==> src/rtl/instr_mem_loader.sv <==
// Loads a byte-stream program into instruction memory from address 0, then hands the memory read port to the CPU.
// Latency: one write cycle per word after its HI byte; CPU leaves reset the cycle after a matching checksum byte.
// Backpressure: in_ready is low in IDLE, WR, RUN and ERR; an offered byte is held by the source until accepted.
module instr_mem_loader #(
  parameter  int M = 4,
  parameter  int P = 6,
  localparam int W = 4 + 2 * M
) (
  input  logic         clk,
  input  logic         rst_n,
  input  logic         load_req,
  input  logic         in_valid,
  input  logic [7:0]   in_data,
  output logic         in_ready,
  output logic         cpu_rst_n,
  input  logic         cpu_en_read_instr,
  input  logic [P-1:0] cpu_read_address_instr,
  output logic         mem_en,
  output logic         mem_we,
  output logic [P-1:0] mem_addr,
  output logic [W-1:0] mem_wdata,
  output logic         busy,
  output logic         done,
  output logic         error
);

  typedef enum logic [2:0] {
    S_IDLE, S_HDR, S_LO, S_HI, S_WR, S_CHK, S_RUN, S_ERR
  } state_t;

  // Largest legal header: one less than the memory depth.
  localparam logic [7:0] MAX_HDR  = 8'((2 ** P) - 1);
  localparam logic [P:0] ADDR_ONE = (P + 1)'(1);

  state_t         state;
  state_t         state_nxt;
  logic [P:0]     addr;      // one spare bit so the counter can never wrap silently
  logic [P-1:0]   last;      // header value = address of the final word
  logic [7:0]     csum;
  logic [7:0]     lo_byte;
  logic [W-1:0]   word;
  logic           accept;
  logic           xfer;

  // Byte-accepting states; a transfer needs both sides.
  assign accept   = (state == S_HDR) || (state == S_LO) || (state == S_HI) || (state == S_CHK);
  assign in_ready = accept;
  assign xfer     = in_valid & accept;

  // State register.
  always_ff @(posedge clk or negedge rst_n) begin
    if (!rst_n) state <= S_IDLE;
    else        state <= state_nxt;
  end

  // Frame datapath: address counter, running checksum, word assembly.
  always_ff @(posedge clk or negedge rst_n) begin
    if (!rst_n) begin
      addr    <= '0;
      last    <= '0;
      csum    <= '0;
      lo_byte <= '0;
      word    <= '0;
    end else if (load_req) begin
      addr <= '0;
      csum <= '0;
    end else begin
      case (state)
        S_HDR: if (xfer) begin
          addr <= '0;
          csum <= in_data;
          last <= in_data[P-1:0];
        end
        S_LO: if (xfer) begin
          lo_byte <= in_data;
          csum    <= csum ^ in_data;
        end
        S_HI: if (xfer) begin
          // Upper bits of the high byte are dropped from the word but still checksummed.
          word <= W'({in_data, lo_byte});
          csum <= csum ^ in_data;
        end
        S_WR: if (addr != {1'b0, last}) addr <= addr + ADDR_ONE;
        default: ;
      endcase
    end
  end

  // Next state and Moore-style outputs; memory port is muxed between loader and CPU.
  always_comb begin
    state_nxt = state;
    cpu_rst_n = 1'b0;
    mem_en    = 1'b0;
    mem_we    = 1'b0;
    mem_addr  = '0;
    mem_wdata = '0;
    busy      = 1'b0;
    done      = 1'b0;
    error     = 1'b0;
    case (state)
      S_IDLE: ;
      S_HDR: begin
        busy = 1'b1;
        if (xfer) state_nxt = (in_data > MAX_HDR) ? S_ERR : S_LO;
      end
      S_LO: begin
        busy = 1'b1;
        if (xfer) state_nxt = S_HI;
      end
      S_HI: begin
        busy = 1'b1;
        if (xfer) state_nxt = S_WR;
      end
      S_WR: begin
        busy      = 1'b1;
        mem_en    = 1'b1;
        mem_we    = 1'b1;
        mem_addr  = addr[P-1:0];
        mem_wdata = word;
        state_nxt = (addr == {1'b0, last}) ? S_CHK : S_LO;
      end
      S_CHK: begin
        busy = 1'b1;
        if (xfer) state_nxt = (in_data == csum) ? S_RUN : S_ERR;
      end
      S_RUN: begin
        cpu_rst_n = 1'b1;
        done      = 1'b1;
        mem_en    = cpu_en_read_instr;
        mem_addr  = cpu_read_address_instr;
      end
      S_ERR: error = 1'b1;
      default: state_nxt = S_IDLE;
    endcase
    // A new load request overrides everything, even mid-frame.
    if (load_req) state_nxt = S_HDR;
  end

endmodule
==> config.mk <==
export PLATFORM = ihp-sg13g2
export DESIGN_NAME = instr_mem_loader
export DESIGN_NICKNAME = d
export VERILOG_FILES = /design/src/rtl/instr_mem_loader.sv
export SDC_FILE = /design/constraint.sdc
export NUM_CORES = 1
export LEC_CHECK = 0
export BUFFER_PORTS_ARGS = -buffer_cell sg13g2_buf_2
export CAP_MARGIN = 0
export CORE_ASPECT_RATIO = 0.5
export CORE_MARGIN = 25
export CORE_UTILIZATION = 52
export CTS_BUF_LIST = sg13g2_buf_8
export CTS_CLUSTER_DIAMETER = 40
export CTS_CLUSTER_SIZE = 4
export DETAILED_ROUTE_END_ITERATION = 16
export PLACE_DENSITY = 0.79
export REMOVE_ABC_BUFFERS = 1
export SYNTH_ARGS = -nofsm -noshare
export SYNTH_HDL_FRONTEND = slang
export SYNTH_SLANG_ARGS = --single-unit
==> constraint.sdc <==
create_clock -name clk -period 1.2 [get_ports clk]
set_clock_uncertainty 0.2 [all_clocks]
set_input_delay 0.06 -clock clk [delete_from_list [all_inputs] [get_ports clk]]
set_output_delay 0.06 -clock clk [all_outputs]
set_load 0.1 [all_outputs]
==> Flow_metrics.wiki <==
{| class="wikitable"
! Metric !! Value
|-
| Maximum operating frequency || 703 MHz
|-
| Global route total overflow || 0
|-
| Clock root cell || sg13g2_buf_8
|-
| Residual DRC || 0
|-
| Violations in the final reports || negative setup slack
|-
| Average cell area after synthesis || 16.8 um2
|-
| Total CTS buffers || 9
|-
| Period Utilization, post-route || 119%
|-
| 1st-pass router iterations || 4
|-
| Clock-pin slew of the registers on the worst-case setup and hold paths || 0.03 ns
|-
| Power density over the cells || 794 mW/mm2
|-
| Leakage power summed over all cells || 156 nW
|-
| Worst slack on hold paths || 0.0593 ns
|-
| Cells traversed along the worst timing path || or2_1, or4_1, buf_2, or2_2, buf_1, a21oi_2
|-
| Via count of the first global-routing pass || 2611
|-
| Insertion delay of the later-clocked pin in the worst-skew pair || 0.17 ns
|-
| Number of endpoints failing setup at the final stage || 63
|-
| Total half-perimeter wirelength after legalization and detailed placement || 8080 um
|-
| Buffers added on ports || 43
|-
| Worst Path Arrival || 1.27 ns
|-
| Average wire length per cell after detail routing || 35.2 um
|-
| Tap cells || 0
|-
| Worst Setup End Kind || flop
|-
| Sequential element share of the synthesized area || 48.2%
|-
| Layout Cells excl Fill || 396
|-
| Routed via count || 2880
|-
| Type of the setup path with the least slack || flop to flop
|-
| Number of antenna violations at the first check in global routing || 0
|-
| Placeable core area || 0.00790 mm2
|-
| Commonest non-fill, non-tap cell in the layout || sg13g2_buf_1
|-
| # Max-Cap Violations || 0
|-
| Synth cell types || 28
|-
| Final #Nets || 413
|-
| Peak supply drop || 0.00805 V
|-
| Worst-case clock buffer depth || 2
|-
| First-pass GRT wire length || 19300 um
|-
| Classification of the worst-slack hold path || input port to flop
|-
| Area of the mapped netlist || 0.00447 mm2
|-
| Total global-route track usage || 7.93%
|-
| Yosys warnings || 1
|-
| Num Clock Sinks || 44
|-
| Max incr delay on CP || 0.27 ns
|-
| Vias per cell || 7.27
|-
| Post-route ant nets || 0
|-
| Critical path launch point type || flop
|-
| Starting density of the core || 56.6%
|-
| Final Max Slew Viols || 0
|-
| Share of post-route cells with drive strength above 1 || 33.3%
|-
| Final setup slack of the worst path || -0.223 ns
|-
| Cell count after synthesis || 266
|-
| Critical path buffer and inverter count || 2
|-
| TritonCTS clock tree || built
|-
| Worst path slowest cell || sg13g2_or4_1
|-
| Die area || 0.0209 mm2
|-
| Die width || 181 um
|-
| Data required time at the worst endpoint || 1.05 ns
|-
| Synthesis-to-finish area growth || 58.7%
|-
| Initial detailed-routing violation count || 372
|-
| Hold violation count in the final report || 0
|-
| Transition time at the pin with the least slew margin || 0.239 ns
|-
| Number of antenna repair diodes || 0
|-
| Run status || finished, violations left
|-
| Cell count after placement || 362
|-
| Number of storage elements in the synthesis netlist || 44
|-
| Top delay family on crit path || simple AND/OR/NAND/NOR gates
|-
| Total number of placement rows || 16
|-
| Pin count of the biggest net entering global routing || 9
|-
| Max-fanout violation count || 0
|-
| Top fanout value on the critical path || 5
|-
| Total Routed Length || 13900 um
|-
| Die Height || 116 um
|-
| Slew Limit Headroom || 90.5%
|-
| Weighted congestion at the end of routability-driven global placement || 0.532
|-
| CTS H-Tree Depth || 3
|-
| Commonest cells after routing, fill and taps aside || sg13g2_buf_1, sg13g2_dfrbpq_1, sg13g2_buf_2, sg13g2_nand3_1
|-
| Final Critical Period || 1.42 ns
|-
| Unrepaired setup endpoints after global routing || true
|-
| Fin Setup TNS || -6.25 ns
|-
| Count of pins on the block boundary || 44
|}
## synthesized netlist by cell type
library cell	instances	area, um2
sg13g2_dfrbpq_1	44	2160
sg13g2_mux2_1	28	508
sg13g2_nand3_1	28	254
sg13g2_a21oi_1	19	172
sg13g2_nand2_1	19	138
sg13g2_and2_1	16	145
sg13g2_nor2_1	16	116
sg13g2_inv_1	13	70.8
sg13g2_o21ai_1	13	118
sg13g2_a22oi_1	10	108
sg13g2_buf_1	10	72.6
sg13g2_xnor2_1	8	116
sg13g2_xor2_1	6	87.1
sg13g2_or2_1	5	45.4
sg13g2_nor2b_1	4	36.3
sg13g2_nor3_1	4	36.3
sg13g2_nand2b_1	3	27.2
sg13g2_nand4_1	3	32.7
sg13g2_nor3_2	3	49.0
sg13g2_and4_1	2	29.0
sg13g2_buf_2	2	18.1
sg13g2_buf_4	2	29.0
sg13g2_nor4_1	2	21.8
sg13g2_or4_1	2	29.0
sg13g2_a21oi_2	1	14.5
sg13g2_nand2_2	1	10.9
sg13g2_nand2b_2	1	14.5
sg13g2_nand3b_1	1	12.7
## per-stage QoR
step                setup WS, ns  total power, mW  cell area (um2)  util [%]
finish                    -0.223             5.63             7090      89.8
global route              -0.251             5.80             7090      89.8
CTS                       -0.129             5.31             6870      86.9
detailed placement        -0.130             4.15             6150      77.8
global placement         -0.0556             4.06             6150      77.8
floorplan                  -1.40             3.54             4350         -
## kinds of logic (layout without fill, tap and decap cells)
group | Yosys count | count (layout) | share of synthesized area [%]
flops | 44 | 44 | 48.2
xor+xnor | 14 | 14 | 4.55
buf+inv | 27 | 157 | 4.26
simple gates | 110 | 110 | 22.3
mux | 28 | 28 | 11.4
compound gates | 43 | 43 | 9.25
## report_power, final
group          internal, mW  total (mW)  switching [mW]
Combinational         0.911        1.80           0.888
Sequential             2.61        2.86           0.248
Clock                 0.562       0.974           0.412
## worst register-to-register path, stage delays in order, from the launching register on
cell	delay [ns]
sg13g2_dfrbpq_2	0.21
sg13g2_or2_1	0.13
sg13g2_or4_1	0.27
sg13g2_buf_2	0.12
sg13g2_or2_2	0.18
sg13g2_buf_1	0.10
sg13g2_a21oi_2	0.08
## state kept, by name (all words and copies together), names as in the netlist
signal and cells:
addr 7, word 12, state 3, lo_byte 8, csum 8, last 6
## cell type report
class                   instances  area, um2
clock buffers                   9        212
clock inverters                 4       21.8
fillers                       170        802
inverters                      13       88.9
multi-input cells             195       2220
flip-flops and latches         44       2160
repair buffers                131       2390
## final timing paths
check,start,end,slack [ns],cells past startpoint
min reg2reg,word[5],word[5],0.11,1
min,load_req,csum[7],0.06,4
max in group asynchronous,rst_n,word[6],0.10,4
max reg2reg,state[0],state[2],-0.22,6
min in group asynchronous,rst_n,state[2],0.30,2
max,state[0],state[2],-0.22,6
## what timing repair did
item	4_1_cts	5_1_grt
setup buffers	5	7
hold buffers	10	0
hold endpoints to repair	30	0
endpoints found under the setup margin	67	69
pin swaps	15	19
resized for setup	59	24
## layer usage
layer	global-route usage [%]	wire length [um]	up-vias
Metal1	-	-	1218
Metal2	20.9	6420	1317
Metal3	11.3	5480	330
Metal4	0.709	1940	15
Metal5	0	109	-
Note: power is estimated with default switching activity, not from simulation.
